## config.mk

```make
export PLATFORM = ihp-sg13g2
export DESIGN_NAME = jtframe_ram1_nslots_flat
export DESIGN_NICKNAME = d
export VERILOG_FILES = /design/src/rtl/jtframe_ram1_nslots_if.sv /design/src/rtl/jtframe_ram1_nslots.sv /design/src/flat_wrapper.sv
export SDC_FILE = /design/constraint.sdc
export NUM_CORES = 1
export LEC_CHECK = 0
export BUFFER_PORTS_ARGS = -buffer_cell sg13g2_buf_2
export CAP_MARGIN = 40
export CORE_UTILIZATION = 56
export CTS_BUF_LIST = sg13g2_buf_4
export DETAILED_ROUTE_END_ITERATION = 10
export PLACE_DENSITY = 0.85
export SLEW_MARGIN = 20
export SYNTH_ARGS = -nofsm -noshare
export SYNTH_HDL_FRONTEND = slang
export SYNTH_SLANG_ARGS = --single-unit
```

## constraint.sdc

```tcl
create_clock -name clk -period 2.05 [get_ports clk]
set_input_delay 0.205 -clock clk [delete_from_list [all_inputs] [get_ports clk]]
set_output_delay 0.205 -clock clk [all_outputs]
set_load 0.05 [all_outputs]
```

## src/rtl/jtframe_ram1_nslots_if.sv

```systemverilog
// Bus bundle for jtframe_ram1_nslots: game-core slot ports plus the SDRAM bank command/data port.
// The arbiter uses the slave modport; whatever drives the slots and models the controller uses master.
interface jtframe_ram1_nslots_if #(
    parameter int SDRAMW = 22,
    parameter int NSLOTS = 4,
    parameter int AW     = 22
);
    logic [NSLOTS*AW-1:0] slot_addr;
    logic [NSLOTS-1:0]    slot_cs;
    logic [NSLOTS-1:0]    slot_clr;
    logic [NSLOTS-1:0]    slot_ok;
    logic [NSLOTS*16-1:0] slot_dout;
    logic                 slot0_wen;
    logic [15:0]          slot0_din;
    logic [1:0]           slot0_wrmask;
    logic                 sdram_ack;
    logic                 sdram_rd;
    logic                 sdram_wr;
    logic [SDRAMW-1:0]    sdram_addr;
    logic                 data_rdy;
    logic [15:0]          data_read;
    logic [15:0]          data_write;
    logic [1:0]           sdram_wrmask;

    modport master (
        output slot_addr, slot_cs, slot_clr, slot0_wen, slot0_din, slot0_wrmask,
        output sdram_ack, data_rdy, data_read,
        input  slot_ok, slot_dout, sdram_rd, sdram_wr, sdram_addr, data_write, sdram_wrmask
    );

    modport slave (
        input  slot_addr, slot_cs, slot_clr, slot0_wen, slot0_din, slot0_wrmask,
        input  sdram_ack, data_rdy, data_read,
        output slot_ok, slot_dout, sdram_rd, sdram_wr, sdram_addr, data_write, sdram_wrmask
    );
endinterface

```

## src/rtl/jtframe_ram1_nslots.sv

```systemverilog
// N-slot SDRAM bank arbiter: one-entry cache per slot, slot 0 read/write, others read-only.
// Misses go to the controller one at a time; fixed-priority or round-robin grant.
module jtframe_ram1_nslots #(
    parameter int                         SDRAMW      = 22,
    parameter int                         NSLOTS      = 4,
    parameter int                         AW          = 22,
    parameter int                         RR          = 0,
    parameter logic [NSLOTS*SDRAMW-1:0]   SLOT_OFFSET = '0
) (
    input logic                  clk,
    input logic                  rst_n,
    jtframe_ram1_nslots_if.slave bus
);
    localparam int SW = $clog2(NSLOTS);

    typedef enum logic { ST_IDLE, ST_WAIT } state_t;

    state_t                       state_q, state_d;
    logic [SW-1:0]                sel_q, sel_d, last_q, last_d;
    logic                         rd_q, rd_d, wr_q, wr_d, opwr_q, opwr_d, wdone_q, wdone_d;
    logic [SDRAMW-1:0]            addr_q, addr_d;
    logic [15:0]                  dwrite_q, dwrite_d;
    logic [1:0]                   wmask_q, wmask_d;
    logic [NSLOTS-1:0]            valid_q, valid_d;
    logic [NSLOTS-1:0][AW-1:0]    tag_q, tag_d;
    logic [NSLOTS-1:0][15:0]      data_q, data_d;

    logic [NSLOTS-1:0]            hit, req;
    logic                         wr_ok;
    logic [SW-1:0]                win;
    int                           start;

    function automatic logic [SW-1:0] pick(input logic [NSLOTS-1:0] r, input int first);
        logic [SW-1:0] w;
        logic          found;
        int            idx;
        w     = '0;
        found = 1'b0;
        for (int k = 0; k < NSLOTS; k++) begin
            idx = (first + k) % NSLOTS;
            if (!found && r[idx]) begin
                w     = idx[SW-1:0];
                found = 1'b1;
            end
        end
        return w;
    endfunction

    always_comb begin
        hit = '0;
        req = '0;
        for (int i = 0; i < NSLOTS; i++) begin
            hit[i] = bus.slot_cs[i] & valid_q[i] & (bus.slot_addr[i*AW +: AW] == tag_q[i]);
        end
        hit[0] = hit[0] & ~bus.slot0_wen;
        // The slot being served must not re-request against its own stale cache line
        for (int i = 0; i < NSLOTS; i++) begin
            req[i] = bus.slot_cs[i] & ~hit[i] & ~(state_q == ST_WAIT && int'(sel_q) == i);
        end
        req[0] = req[0] & ~wdone_q;
    end

    assign wr_ok            = wdone_q & bus.slot_cs[0] & bus.slot0_wen;
    assign bus.slot_ok      = hit | {{(NSLOTS-1){1'b0}}, wr_ok};
    assign bus.slot_dout    = data_q;
    assign bus.sdram_rd     = rd_q;
    assign bus.sdram_wr     = wr_q;
    assign bus.sdram_addr   = addr_q;
    assign bus.data_write   = dwrite_q;
    assign bus.sdram_wrmask = wmask_q;

    assign start = (RR != 0) ? (int'(last_q) + 1) % NSLOTS : 0;
    assign win   = pick(req, start);

    always_comb begin
        logic grant;
        state_d  = state_q;
        sel_d    = sel_q;
        last_d   = last_q;
        rd_d     = rd_q;
        wr_d     = wr_q;
        opwr_d   = opwr_q;
        addr_d   = addr_q;
        dwrite_d = dwrite_q;
        wmask_d  = wmask_q;
        valid_d  = valid_q;
        tag_d    = tag_q;
        data_d   = data_q;
        grant    = 1'b0;
        wdone_d  = wdone_q & bus.slot_cs[0] & (bus.slot_addr[0 +: AW] == tag_q[0]);

        if (bus.sdram_ack) begin
            rd_d = 1'b0;
            wr_d = 1'b0;
        end

        case (state_q)
            ST_IDLE: grant = |req;
            ST_WAIT: begin
                if (bus.data_rdy) begin
                    if (opwr_q) begin
                        valid_d[0] = 1'b0;
                        wdone_d    = 1'b1;
                    end else begin
                        data_d[sel_q]  = bus.data_read;
                        valid_d[sel_q] = 1'b1;
                    end
                    grant = |req;
                    if (!grant) state_d = ST_IDLE;
                end
            end
            default: state_d = ST_IDLE;
        endcase

        if (grant) begin
            state_d     = ST_WAIT;
            sel_d       = win;
            last_d      = win;
            addr_d      = SLOT_OFFSET[int'(win)*SDRAMW +: SDRAMW]
                        + SDRAMW'(bus.slot_addr[int'(win)*AW +: AW]);
            tag_d[win]   = bus.slot_addr[int'(win)*AW +: AW];
            valid_d[win] = 1'b0;
            if (win == '0 && bus.slot0_wen) begin
                rd_d     = 1'b0;
                wr_d     = 1'b1;
                opwr_d   = 1'b1;
                dwrite_d = bus.slot0_din;
                wmask_d  = bus.slot0_wrmask;
            end else begin
                rd_d   = 1'b1;
                wr_d   = 1'b0;
                opwr_d = 1'b0;
            end
        end

        // Invalidation takes precedence over a same-cycle fill
        valid_d = valid_d & ~bus.slot_clr;
    end

    always_ff @(posedge clk) begin
        if (!rst_n) begin
            state_q  <= ST_IDLE;
            sel_q    <= '0;
            last_q   <= '0;
            rd_q     <= 1'b0;
            wr_q     <= 1'b0;
            opwr_q   <= 1'b0;
            wdone_q  <= 1'b0;
            addr_q   <= '0;
            dwrite_q <= '0;
            wmask_q  <= 2'b11;
            valid_q  <= '0;
            tag_q    <= '0;
            data_q   <= '0;
        end else begin
            state_q  <= state_d;
            sel_q    <= sel_d;
            last_q   <= last_d;
            rd_q     <= rd_d;
            wr_q     <= wr_d;
            opwr_q   <= opwr_d;
            wdone_q  <= wdone_d;
            addr_q   <= addr_d;
            dwrite_q <= dwrite_d;
            wmask_q  <= wmask_d;
            valid_q  <= valid_d;
            tag_q    <= tag_d;
            data_q   <= data_d;
        end
    end

`ifdef JTFRAME_SDRAM_CHECK
    always @(posedge clk) begin
        if (rst_n && state_q == ST_IDLE && bus.data_rdy) begin
            $display("jtframe_ram1_nslots: data_rdy received with no transfer in progress");
            $finish;
        end
    end
`endif
endmodule

```

## src/flat_wrapper.sv

```systemverilog
// flat-port wrapper written by rule: the top's interface ports become plain ports
module jtframe_ram1_nslots_flat 
#(
    parameter int                         SDRAMW      = 22,
    parameter int                         NSLOTS      = 4,
    parameter int                         AW          = 22,
    parameter int                         RR          = 0,
    parameter logic [NSLOTS*SDRAMW-1:0]   SLOT_OFFSET = '0
)
  (clk, rst_n, bus_slot_addr, bus_slot_cs, bus_slot_clr, bus_slot0_wen, bus_slot0_din, bus_slot0_wrmask, bus_sdram_ack, bus_data_rdy, bus_data_read, bus_slot_ok, bus_slot_dout, bus_sdram_rd, bus_sdram_wr, bus_sdram_addr, bus_data_write, bus_sdram_wrmask);
  jtframe_ram1_nslots_if #(.SDRAMW(SDRAMW), .NSLOTS(NSLOTS), .AW(AW)) bus_i ();
  input logic clk;
  input logic rst_n;
  input wire logic [$bits(bus_i.slot_addr)-1:0] bus_slot_addr;
  input wire logic [$bits(bus_i.slot_cs)-1:0] bus_slot_cs;
  input wire logic [$bits(bus_i.slot_clr)-1:0] bus_slot_clr;
  input wire logic [$bits(bus_i.slot0_wen)-1:0] bus_slot0_wen;
  input wire logic [$bits(bus_i.slot0_din)-1:0] bus_slot0_din;
  input wire logic [$bits(bus_i.slot0_wrmask)-1:0] bus_slot0_wrmask;
  input wire logic [$bits(bus_i.sdram_ack)-1:0] bus_sdram_ack;
  input wire logic [$bits(bus_i.data_rdy)-1:0] bus_data_rdy;
  input wire logic [$bits(bus_i.data_read)-1:0] bus_data_read;
  output wire logic [$bits(bus_i.slot_ok)-1:0] bus_slot_ok;
  output wire logic [$bits(bus_i.slot_dout)-1:0] bus_slot_dout;
  output wire logic [$bits(bus_i.sdram_rd)-1:0] bus_sdram_rd;
  output wire logic [$bits(bus_i.sdram_wr)-1:0] bus_sdram_wr;
  output wire logic [$bits(bus_i.sdram_addr)-1:0] bus_sdram_addr;
  output wire logic [$bits(bus_i.data_write)-1:0] bus_data_write;
  output wire logic [$bits(bus_i.sdram_wrmask)-1:0] bus_sdram_wrmask;
  assign bus_i.slot_addr = bus_slot_addr;
  assign bus_i.slot_cs = bus_slot_cs;
  assign bus_i.slot_clr = bus_slot_clr;
  assign bus_i.slot0_wen = bus_slot0_wen;
  assign bus_i.slot0_din = bus_slot0_din;
  assign bus_i.slot0_wrmask = bus_slot0_wrmask;
  assign bus_i.sdram_ack = bus_sdram_ack;
  assign bus_i.data_rdy = bus_data_rdy;
  assign bus_i.data_read = bus_data_read;
  assign bus_slot_ok = bus_i.slot_ok;
  assign bus_slot_dout = bus_i.slot_dout;
  assign bus_sdram_rd = bus_i.sdram_rd;
  assign bus_sdram_wr = bus_i.sdram_wr;
  assign bus_sdram_addr = bus_i.sdram_addr;
  assign bus_data_write = bus_i.data_write;
  assign bus_sdram_wrmask = bus_i.sdram_wrmask;
  jtframe_ram1_nslots #(.SDRAMW(SDRAMW), .NSLOTS(NSLOTS), .AW(AW), .RR(RR), .SLOT_OFFSET(SLOT_OFFSET)) u_core (.clk(clk), .rst_n(rst_n), .bus(bus_i));
endmodule
```

=== Yosys cells after proc, flatten, opt, wreduce, memory -nomap -nowiden ===
Cells that the tools add are included.

* Word-level logic and storage cells: 126
* Register bits after elaboration: 203
* Bits of input ports: 135

* $mul: 1
* Bitwise operators: 39
* Reductions and logical operators: 19
* Order comparisons: 4
* Multiplexer cells: 35
* Eq/ne operators: 7
* Shifts and indexed selects: 2
* $add $sub $neg: 1

{| class="wikitable"
|+ Operators by type and width
! kind !! count
|-
| $bwmux W88 || 1
|-
| $eq A22 B22 Y1 || 4
|-
| $shiftx A88 B32 Y22 || 1
|-
| $shiftx A88 B32 Y22 const A || 1
|-
| $bwmux W64 || 1
|-
| $demux W22 S2 || 1
|-
| $demux W16 S2 || 1
|-
| $add A22 B22 Y22 || 1
|-
| $mux W22 || 1
|-
| $and A1 B1 Y1 || 21
|-
| $mux W1 || 20
|-
| $mux W16 || 1
|-
| $mux W4 || 3
|-
| $not A1 Y1 || 12
|-
| $logic_and A1 B1 Y1 || 10
|-
| $and A4 B4 Y4 || 2
|-
| $not A4 Y4 || 2
|-
| $lt A2 B3 Y1 const B || 2
|-
| $mul A2 B4 Y6 const B || 1
|-
| $demux W1 S2 || 2
|-
| $eq A2 B2 Y1 const B || 2
|-
| $ge A2 B1 Y1 const B || 2
|-
| $logic_not A2 Y1 || 2
|-
| $mux W2 || 2
|-
| other kinds (10) || 12
|}

=== Logic depth before layout (Yosys ltp) ===
Gate-level depths: netlist (run 1).

* Word-level depth: 25
* Depth in mapped cells: 11
* Depth with buffers taken out: 8

=== Least setup slack after synthesis (run 1) ===
Ideal clock, no wire load.

* Kind: input -> register
* Start: input port bus_slot_addr[14]
* End: register u_core.tag_q[77] (netlist bit)
* Arrival time: 1.374 ns
* Slack: 0.548 ns
* Required time: 1.922 ns
* Path buffers: 3
* Stages: 10
* Cells stage by stage: xor2_1 nor4_1 and4_1 a21o_1 nand4_1 buf_2 or2_1 buf_2 buf_2 o21ai_1

* Cells in the longest elaborated chain, start to end: 22
* Elaborated cells on any way between the ends: 30
* Classes of those cells: mul (1); order compare (2); eq/ne (1); shift (1); mux (11); bitwise (6); reduce/logical (8)

{| class="wikitable"
|+ Ends and longest elaborated chain
! what !! RTL line !! RTL
|-
| start: declaration || flat_wrapper.sv:14 || <nowiki>input wire logic [$bits(bus_i.slot_addr)-1:0] bus_slot_addr;</nowiki>
|-
| $eq A22 B22 Y1 (*) || jtframe_ram1_nslots.sv:53 || <nowiki>hit[i] = bus.slot_cs[i] & valid_q[i] & (bus.slot_addr[i*AW +: AW] == tag_q[i]);</nowiki>
|-
| $and A1 B1 Y1 (*) || jtframe_ram1_nslots.sv:53 ||
|-
| $and A1 B1 Y1 (*) || jtframe_ram1_nslots.sv:55 || <nowiki>hit[0] = hit[0] & ~bus.slot0_wen;</nowiki>
|-
| $not A1 Y1 (*) || jtframe_ram1_nslots.sv:58 || <nowiki>req[i] = bus.slot_cs[i] & ~hit[i] & ~(state_q == ST_WAIT && int'(sel_q) == i);</nowiki>
|-
| $and A1 B1 Y1 (*) (2 in series) || jtframe_ram1_nslots.sv:58 ||
|-
| $and A1 B1 Y1 (*) || jtframe_ram1_nslots.sv:60 || <nowiki>req[0] = req[0] & ~wdone_q;</nowiki>
|-
| branches (longest 15 deep; another with $mul A2 B4 Y6) || n/a ||
|-
| end signal: assignment || jtframe_ram1_nslots.sv:167 || <nowiki>tag_q <= tag_d;</nowiki>
|-
| end: declaration || jtframe_ram1_nslots.sv:25 || <nowiki>logic [NSLOTS-1:0][AW-1:0] tag_q, tag_d;</nowiki>
|}

Mark *: on every way between the ends.
A chain may end at the register's enable or synchronous reset.

=== Final worst setup path (run 1) ===
* Start: register u_core.tag_q[14] (netlist bit)
* End: register u_core.addr_q[5], in the netlist u_core.bus.sdram_addr[5]

* Cells in the longest elaborated chain, start to end: 20
* Elaborated cells on any way between the ends: 26
* Classes of those cells: add/sub (1); mul (1); eq/ne (1); shift (2); mux (8); bitwise (6); reduce/logical (7)

{| class="wikitable"
|+ Ends and longest elaborated chain
! what !! RTL line !! RTL
|-
| $eq A22 B22 Y1 (*) || jtframe_ram1_nslots.sv:53 ||
|-
| $and A1 B1 Y1 (*) || jtframe_ram1_nslots.sv:53 ||
|-
| $and A1 B1 Y1 (*) || jtframe_ram1_nslots.sv:55 ||
|-
| $not A1 Y1 (*) || jtframe_ram1_nslots.sv:58 ||
|-
| $and A1 B1 Y1 (*) (2 in series) || jtframe_ram1_nslots.sv:58 ||
|-
| $and A1 B1 Y1 (*) || jtframe_ram1_nslots.sv:60 ||
|-
| $mux W1 || jtframe_ram1_nslots.sv:41 || <nowiki>if (!found && r[idx]) begin</nowiki>
|-
| $logic_not A1 Y1 || jtframe_ram1_nslots.sv:41 ||
|-
| [3 not listed] || n/a ||
|-
| $logic_and A1 B1 Y1 || jtframe_ram1_nslots.sv:41 ||
|-
| $mux W1 || jtframe_ram1_nslots.sv:41 ||
|-
| $logic_not A1 Y1 || jtframe_ram1_nslots.sv:41 ||
|-
| $logic_and A1 B1 Y1 || jtframe_ram1_nslots.sv:41 ||
|-
| $mux W2 || jtframe_ram1_nslots.sv:41 ||
|-
| $mul A2 B4 Y6 || jtframe_ram1_nslots.sv:119, jtframe_ram1_nslots.sv:120 ||
|-
| $shiftx A88 B32 Y22, on equally long branches || jtframe_ram1_nslots.sv:119, jtframe_ram1_nslots.sv:120 ||
|-
| $add A22 B22 Y22 || jtframe_ram1_nslots.sv:120 || <nowiki>+ SDRAMW'(bus.slot_addr[int'(win)*AW +: AW]);</nowiki>
|-
| end signal: assignment || jtframe_ram1_nslots.sv:163 || <nowiki>addr_q <= addr_d;</nowiki>
|-
| end: declaration || jtframe_ram1_nslots.sv:21 || <nowiki>logic [SDRAMW-1:0] addr_q, addr_d;</nowiki>
|}

Every way passes the cells marked *; elsewhere a longest branch is shown, timed or not.

==> impl_metrics.csv, run 1 <==
group,metric,value,unit
status,status,"finished clean",
synth,ys_seq_area_share,53.6,%
critical_path,crit_chain,"xor2_1, nor4_1, and4_1, a21o_1, nand2_1, o21ai_1, buf_2, buf_1, nand3_1, o21ai_1",
flow_run,maxCapViolCount,0,
routing,drtIter0Drc,539,
global_routing,grt_pass1_wl,66200,um
cts,clock_sinks,203,
critical_path,r2r_slack,0.14,ns
synth,yosysTopAreaCell,"dfrbpq_1",
synth,synth_top_area_share,53.6,%
final_layout,multi_input_area,7650,um2
critical_path,reg2regPathDepth,10,
critical_path,path_max_fanout,8,
power_and_ir_drop,peakVddDrop,5640,uV
placement,io_buffers,244,
placement,dp_cells,1614,
critical_path,crit_arrival,2.14,ns
synth,yosysWarningCount,1,
cts,cts_tree,"done",
cts,clockBufferDepth,3,
timing,slew_violations,0,
placement,gp_congestion,0.564,
floorplan,dieWidth,217,um
timing,tightest_slew,0.420,ns
global_routing,antenna_found_initial,0,
cts,cts.clk_slew.worst_paths,0.05,ns
power_and_ir_drop,power.density,361,nW/um2
global_routing,grt_max_degree,9,
final_layout,nNetsFinal,1816,
synth,ys_ff_latch,203,
placement,dp_hpwl,36400,um
power_and_ir_drop,leakagePower,658,nW
critical_path,slowest_delay,0.27,ns
hold_path,hold_depth,3,
global_routing,grt_usage,12.1,%
cts,clk_latency,0.38,ns
cts,root_buffer,"buf_4",
floorplan,coreArea,32200,um2
placement,placed_area,22500,um2
final_layout,fillCellCount,1501,
critical_path,r2r_start,"u_core.tag_q[14]",
routing,vias_per_cell,5.44,
final_layout,layout-drive-gt1-share,18.7,%
synth,syn_area,18600,um2
critical_path,critPathSlowestCell,"nor4_1",
critical_path,start_kind,"register",
floorplan,taps,0,
floorplan,die_h,217,um
timing,holdWs,0.0255,ns
synth,synth.distinct_cells,32,
critical_path,r2r-end,"u_core.bus.sdram_addr[5]",
timing,fin_crit,1.91,ns
critical_path,critPathLaunch,"u_core.tag_q[14]",
timing,period_share,93.0,%
final_layout,antenna_cells,0,
timing,maxSlewHeadroom,83.3,%
synth,yosys.cell_count.top_type,"dfrbpq_1",
power_and_ir_drop,finalPower,0.00855,W
cts,h-tree-depth,3,
hold_path,hold_start,"bus_slot_addr[67]",
final_layout,area_delta_synth_final,27.6,%
routing,firstDrtPassIters,7,
final_layout,design_area,23700,um2
routing,postRouteAntennaNets,0,
final_layout,postLayoutCoreUtil,73.4,%
routing,wl_per_cell,26.0,um
synth,synthCells,1125,
critical_path,worst_ep_required_time,2.28,ns
critical_path,worst_path_most_repeated_cell,"o21ai_1",
timing,finalSetupViolCount,0,
routing,drcViolationCount,0,
floorplan,initial_core_util,57.6,%
critical_path,crit_type,"reg2reg",
floorplan,ios,245,
timing,skew,0.0204,ns
final_layout,seqCellArea,9940,um2
timing,finalHoldViolations,0,
global_routing,grt_pass1_vias,9239,
synth,synth_area_per_cell,16.5,um2
hold_path,min_delay_worst_endpoint,"u_core.tag_q[67]",
synth,synth.area.top_cells,"dfrbpq_1 (54%), xnor2_1 (6.2%), nand2b_1 (5.4%)",
routing,routed-via-count,9256,
floorplan,rows,47,
timing,fmax,524,MHz
final_layout,instances_no_fill,1700,
synth,synthFlopType,"dfrbpq_1",
critical_path,crit_buf_inv,2,
routing,routed_wl,44300,um
cts,cts_made_buffers,45,
critical_path,critPathTopFamily,"simple AND/OR/NAND/NOR gates",
hold_path,hold_class,"in2reg",
floorplan,die_area,47100,um2
synth,yosys-top-cells-count,"dfrbpq_1 (203), nand2_1 (120), nand2b_1 (111), a21oi_1 (96), xnor2_1 (79)",
global_routing,grt.overflow.total,0,
timing,drv_fanout,0,
critical_path,crit_path_end_kind,"register",
==> repair_timing <==
action	CTS	global route
setup endpoints to repair	0	20
endpoints found under the hold margin	3	15
gates resized for setup	0	1
hold buffers	3	15
setup buffers	0	2
==> cell families after synthesis <==
logic type | synth area share (%)
AND/OR/NAND/NOR | 20.9
AO/OA/AOI/OAI | 11.7
flip-flops | 53.6
buffers and inverters | 5.20
XOR/XNOR | 6.88
multiplexers | 1.66
other | 0.0391
==> through the flow <==
step | TNS, ns | setup WS (ns)
floorplan | 0 | 0.548
global placement | 0 | 0.0985
detailed placement | 0 | 0.0784
CTS | 0 | 0.141
global route | -0.0646 | -0.0260
finish | 0 | 0.143
==> layer usage <==
layer   vias up  GRT usage, %  wire, um
Metal5        -             0         3
Metal4        2        0.0558      1740
Metal3      293          19.5     20200
Metal2     4176          30.1     22400
Metal1     4785             -         -
==> worst register-to-register path: stages (launching register included) <==
cell      delay, ns
dfrbpq_1       0.20
xor2_1         0.12
nor4_1         0.27
and4_1         0.27
a21o_1         0.18
nand2_1        0.09
o21ai_1        0.14
buf_2          0.16
buf_1          0.16
nand3_1        0.12
o21ai_1        0.06
==> state kept, by name, indices dropped and copies added (netlist names) <==
signal and count:
u_core.valid_q 4, u_core.bus.slot_dout 64, u_core.opwr_q 1, u_core.sel_q 2, u_core.bus.sdram_wr 1, u_core.wdone_q 1, u_core.bus.sdram_wrmask 2, u_core.bus.data_write 16
u_core.tag_q 88, u_core.state_q 1, u_core.bus.sdram_addr 22, u_core.bus.sdram_rd 1
==> area by class of cell <==
| class | count | share of cell area [%] |
|---|---|---|
| Inverter | 74 | 1.70 |
| Tie cell | 203 | 6.22 |
| Clock buffer | 49 | 3.00 |
| Clock inverter | 17 | 0.399 |
| Timing Repair Buffer | 377 | 14.3 |
| Multi-Input combinational cell | 777 | 32.3 |
| Sequential cell | 203 | 42.0 |
==> placed cells by master (no fill, tap or decap), drive strengths merged <==
cell type      n
nand2b       111
and2          42
and4           2
nand3b         3
dfrbpq       203
nand3         52
mux2          17
nor4          13
a22oi         22
xnor2         79
a221oi         1
tiehi        203
nor2          55
a21o          27
nor2b         26
nor3           5
dlygate4sd3   18
a21oi         98
buf          408
nand2        120
xor2           9
and3           1
o21ai         74
inv           91
or2            2
nand4         18
==> where the power goes <==
group / internal [W] / switching (W) / total (W)
clock network: 0.000903 / 0.000963 / 0.00187
logic: 0.000398 / 0.000636 / 0.00103
registers: 0.00557 / 0.0000802 / 0.00565
total: 0.00687 / 0.00168 / 0.00855
==> worst max path at each step <==
stage | to | slack, ns | cells after the start
floorplan | u_core.tag_q[77] | 0.55 | 10
global placement | u_core.bus.sdram_addr[5] | 0.1 | 11
detailed placement | u_core.bus.sdram_addr[4] | 0.08 | 11
CTS | u_core.bus.sdram_addr[5] | 0.14 | 10
global route | u_core.bus.sdram_addr[11] | -0.03 | 10
finish | u_core.bus.sdram_addr[5] | 0.14 | 10
Note: power is estimated with default switching activity, not from simulation.
==> run 2: changes to the inputs <==
Settings changed: CELL_PAD_IN_SITES_DETAIL_PLACEMENT from default to 1, CELL_PAD_IN_SITES_GLOBAL_PLACEMENT from default to 1, CORE_UTILIZATION 56 to 44, REMOVE_ABC_BUFFERS from default to 1.
==> impl_metrics.csv, run 2 (synthesis results as in run 1) <==
group,metric,value,unit
final_layout,design_area,24200,um2
critical_path,critPathTopFamily,"buffers and inverters",
routing,vias_per_cell,5.40,
routing,routed-via-count,9291,
placement,placed_area,22700,um2
timing,finalHoldViolations,0,
critical_path,worst_ep_required_time,2.29,ns
timing,fmax,521,MHz
global_routing,grt_usage,10.8,%
power_and_ir_drop,power.density,360,nW/um2
timing,slew_violations,0,
final_layout,postLayoutCoreUtil,58.9,%
timing,tightest_slew,0.445,ns
cts,clk_latency,0.38,ns
timing,finalSetupViolCount,0,
cts,clockBufferDepth,3,
critical_path,critPathSlowestCell,"dlygate4sd3_1",
final_layout,largest_register_ffs,88,
power_and_ir_drop,peakVddDrop,10200,uV
timing,fin_ws,0.129,ns
critical_path,crit_type,"in2reg",
hold_path,hold_depth,3,
placement,gp_congestion,0.535,
final_layout,area_delta_synth_final,30.2,%
floorplan,initial_core_util,45.2,%
timing,drv_fanout,0,
routing,drcViolationCount,0,
placement,io_buffers,244,
routing,drtIter0Drc,466,
final_layout,regMostFlops,"u_core.tag_q",
critical_path,reg2regPathDepth,11,
critical_path,critical_path_depth,12,
timing,fin_crit,1.92,ns
hold_path,hold_class,"in2reg",
critical_path,r2r_slack,0.15,ns
global_routing,antenna_found_initial,0,
cts,clock_sinks,203,
cts,cts_made_buffers,47,
timing,period_share,93.7,%
routing,postRouteAntennaNets,0,
critical_path,worst_path_most_repeated_cell,"a21oi_1",
final_layout,layout_commonest_cell,"buf_2",
power_and_ir_drop,leakagePower,998,nW
final_layout,multi_input_area,7660,um2
timing,maxSlewHeadroom,82.3,%
final_layout,layout-drive-gt1-share,19.8,%
cts,cts.clk_slew.worst_paths,0.05,ns
routing,wl_per_cell,28.4,um
global_routing,grt_max_degree,9,
final_layout,nNetsFinal,1833,
floorplan,ios,245,
floorplan,die_area,57800,um2
global_routing,grt_pass1_vias,9823,
global_routing,grt_pass1_wl,71900,um
power_and_ir_drop,finalPower,0.00869,W
routing,firstDrtPassIters,5,
routing,routed_wl,48800,um
floorplan,rows,53,
final_layout,fillCellCount,2838,
cts,cts_tree,"done",
placement,dp_hpwl,39300,um
critical_path,crit_path_end_kind,"register",
placement,place_ws,-0.0212,ns
floorplan,coreArea,41100,um2
final_layout,antenna_cells,0,
critical_path,path_max_fanout,5,
timing,tns,0,ns
floorplan,dieWidth,240,um
critical_path,crit_chain,"dlygate4sd3_1, buf_2, xnor2_1, nand4_1, nor4_2, a21oi_1, nand2b_1, o21ai_1, buf_4, buf_1, nand3b_1, a21oi_1",
timing,skew,0.0232,ns
critical_path,start_kind,"input pin",
floorplan,die_h,240,um
floorplan,taps,0,
cts,h-tree-depth,3,
flow_run,maxCapViolCount,0,
final_layout,layout_common_cells,"buf_2 (262), dfrbpq_1 (203), tiehi (203)",
global_routing,grt.overflow.total,0,
cts,root_buffer,"buf_4",
critical_path,crit_arrival,2.16,ns
critical_path,slowest_delay,0.37,ns
final_layout,seqCellArea,9940,um2
status,status,"finished clean",
critical_path,crit_buf_inv,4,
==> run 2: cell types whose count changed in the layout (fill, tap and decap cells not counted), sizes merged <==
cell | before | now
buf | 408 | 405
dlygate4sd3 | 18 | 36
inv | 91 | 97
==> run 2: what timing repair did <==
item                                    4_1_cts  5_1_grt
gates resized for setup                       0        5
endpoints found under the hold margin         4       50
endpoints found under the setup margin        0       32
setup buffers                                 0        3
hold buffers                                  4       32
==> run 2: layout make-up <==
cell class,count,share of cell area [%]
clock inverters,23,0.570
flip-flops and latches,203,41.1
inverters,74,1.67
repair buffers,392,15.9
tie cells,203,6.10
clock buffers,49,2.94
multi-input cells,777,31.7
==> run 2: worst paths after layout <==
kind / start / endpoint
max: bus_slot_addr[79] / u_core.bus.sdram_rd
min: bus_slot_addr[45] / u_core.tag_q[45]
min reg2reg: u_core.tag_q[86] / u_core.tag_q[86]
max reg2reg: u_core.tag_q[2] / u_core.bus.sdram_rd
==> run 2: where the power goes <==
group	internal [W]	switching (W)	total, W
Combinational	0.000442	0.000656	0.00110
Sequential	0.00557	0.0000786	0.00565
Clock	0.000918	0.00102	0.00194
==> run 2: through the flow <==
stage | hold slack [ns] | std cells
3_5_place_dp | 0.286 | 1610
3_3_place_gp | 0.276 | 1610
2_1_floorplan | 0.264 | 1257
6_report | 0.0267 | 1721
4_1_cts | 0.00108 | 1686
5_1_grt | 0.000166 | 1721
==> run 2: worst min-delay path, delay by kind of cell <==
kind	cells	cell delay, ns
buffers and inverters	2	0.11
AO/OA/AOI/OAI	1	0.07
==> run 2: per-layer routing <==
layer / GRT usage (%) / routed length, um / vias to the layer above
Metal5: 0 / 31 / -
Metal4: 0 / 829 / 5
Metal3: 17.0 / 21100 / 134
Metal2: 27.4 / 26900 / 4324
Metal1: - / - / 4828
==> run 3: changes to the inputs <==
Settings changed: CELL_PAD_IN_SITES_DETAIL_PLACEMENT 1 to default, CELL_PAD_IN_SITES_GLOBAL_PLACEMENT 1 to default, CORE_UTILIZATION 44 to 56, TNS_END_PERCENT from default to 5.
==> impl_metrics.csv, run 3 (synthesis results as in run 1) <==
group,metric,value,unit
floorplan,rows,47,
final_layout,seqCellArea,9940,um2
final_layout,design_area,24000,um2
power_and_ir_drop,leakagePower,657,nW
routing,routed-via-count,9203,
floorplan,die_area,47100,um2
global_routing,grt_pass1_wl,64500,um
global_routing,grt_usage,11.8,%
final_layout,layout-drive-gt1-share,19.7,%
critical_path,r2r_start,"u_core.tag_q[46]",
flow_run,maxCapViolCount,0,
floorplan,taps,0,
global_routing,grt_max_degree,9,
timing,slew_violations,0,
hold_path,hold_class,"in2reg",
critical_path,r2r-end,"u_core.bus.sdram_addr[1]",
power_and_ir_drop,power.density,360,nW/um2
final_layout,antenna_cells,0,
routing,drt-metal2-wl,23900,um
hold_path,hold_start,"bus_slot_addr[63]",
critical_path,reg2regPathDepth,10,
routing,wl_per_cell,25.7,um
cts,h-tree-depth,3,
routing,drtIter0Drc,452,
routing,postRouteAntennaNets,0,
hold_path,hold_depth,3,
power_and_ir_drop,swShare,20.0,%
timing,fmax,519,MHz
critical_path,crit_arrival,2.17,ns
routing,routed_wl,44200,um
power_and_ir_drop,p_clk_share,22.3,%
cts,clock_sinks,203,
routing,metal4_length,1370,um
cts,cts.clk_slew.worst_paths,0.05,ns
final_layout,fillCellCount,1424,
critical_path,start_kind,"input pin",
power_and_ir_drop,p_sw,0.00173,W
timing,period_share,93.9,%
cts,cts_made_buffers,45,
floorplan,initial_core_util,57.6,%
placement,placed_area,22600,um2
placement,dp_hpwl,34900,um
placement,gp_congestion,0.561,
power_and_ir_drop,peakVddDrop,6610,uV
final_layout,layout_commonest_cell,"buf_2",
global_routing,grt.overflow.total,0,
timing,finalHoldViolations,0,
routing,highest_layer,"Metal5",
floorplan,die_h,217,um
critical_path,path_max_fanout,8,
global_routing,grt_pass1_vias,9236,
timing,tns,0,ns
power_and_ir_drop,finalPower,0.00864,W
hold_path,min_delay_worst_endpoint,"u_core.tag_q[63]",
routing,vias_per_cell,5.36,
status,status,"finished clean",
routing,firstDrtPassIters,4,
timing,holdWs,0.0284,ns
timing,fin_crit,1.93,ns
timing,finalSetupViolCount,0,
cts,clk_latency,0.38,ns
cts,root_buffer,"buf_4",
timing,tightest_slew,0.558,ns
critical_path,worst_ep_required_time,2.30,ns
critical_path,crit_path_end_kind,"register",
final_layout,multi_input_area,7680,um2
routing,drcViolationCount,0,
power_and_ir_drop,p_seq_share,65.4,%
timing,skew,0.0237,ns
timing,maxSlewHeadroom,77.7,%
power_and_ir_drop,pwr-share-comb,12.3,%
final_layout,area_delta_synth_final,29.4,%
floorplan,dieWidth,217,um
timing,drv_fanout,0,
critical_path,crit_type,"in2reg",
cts,clockBufferDepth,3,
power_and_ir_drop,internal_power,0.00691,W
final_layout,regMostFlops,"u_core.tag_q",
cts,cts_tree,"done",
final_layout,layout_common_cells,"buf_2 (265), dfrbpq_1 (203), tiehi (203)",
floorplan,coreArea,32200,um2
global_routing,antenna_found_initial,0,
floorplan,ios,245,
final_layout,largest_register_ffs,88,
routing,wl_metal3,18900,um
placement,io_buffers,244,
final_layout,nNetsFinal,1828,
critical_path,r2r_slack,0.18,ns
final_layout,postLayoutCoreUtil,74.5,%
[run 3: how the worst max path moves through the flow]
stage / endpoint / slack, ns / startpoint
5_1_grt: u_core.bus.sdram_addr[17] / -0.001 / u_core.tag_q[32]
4_1_cts: u_core.bus.sdram_addr[1] / 0.1 / u_core.tag_q[14]
2_1_floorplan: u_core.tag_q[22] / -0.50 / bus_slot_addr[14]
3_3_place_gp: u_core.bus.sdram_addr[2] / 0.05 / bus_slot_addr[14]
6_report: u_core.bus.sdram_addr[1] / 0.12 / bus_slot_addr[46]
3_5_place_dp: u_core.bus.sdram_addr[1] / 0.04 / bus_slot_addr[14]
[run 3: through the flow]
step                instances  setup slack [ns]
finish                   1717             0.125
global route             1717          -0.00114
CTS                      1687            0.0966
detailed placement       1612            0.0405
global placement         1612            0.0458
floorplan                1257            -0.505
[run 3: area by class of cell]
cell class,count,share of cell area [%]
Sequential cell,203,41.4
Multi-Input combinational cell,777,32.0
Timing Repair Buffer,389,15.3
Tie cell,203,6.13
Clock buffer,49,2.96
Inverter,74,1.68
Clock inverter,22,0.551
[run 3: worst max-delay path: stages]
cell and delay (ns):
dlygate4sd3_1 0.36, buf_2 0.11, xnor2_1 0.12, nand4_1 0.20
nor4_2 0.22, buf_1 0.12, a21oi_1 0.08, nor2_1 0.11
a21oi_1 0.23, buf_1 0.20, nand3_1 0.11, o21ai_1 0.10
[run 3: power groups by stage]
stage               clock, W  sequential, W  combinational (W)
finish               0.00192        0.00565            0.00107
global route         0.00208        0.00565            0.00115
global placement           0        0.00571           0.000975
detailed placement         0        0.00572           0.000998
CTS                  0.00191        0.00565            0.00101
floorplan                  0        0.00585           0.000446
[run 3: timing repair]
| item | 4_1_cts | 5_1_grt |
|---|---|---|
| hold buffers | 4 | 28 |
| setup buffers | 0 | 2 |
| resized for setup | 0 | 4 |
| endpoints found under the setup margin | 0 | 11 |
| endpoints found under the hold margin | 4 | 33 |
[run 3: per-layer routing]
layer   global-route usage, %  vias to the layer above
Metal3                   18.2                      233
Metal5                      0                        -
Metal4                  0.102                        5
Metal2                   30.2                     4150
Metal1                      -                     4815
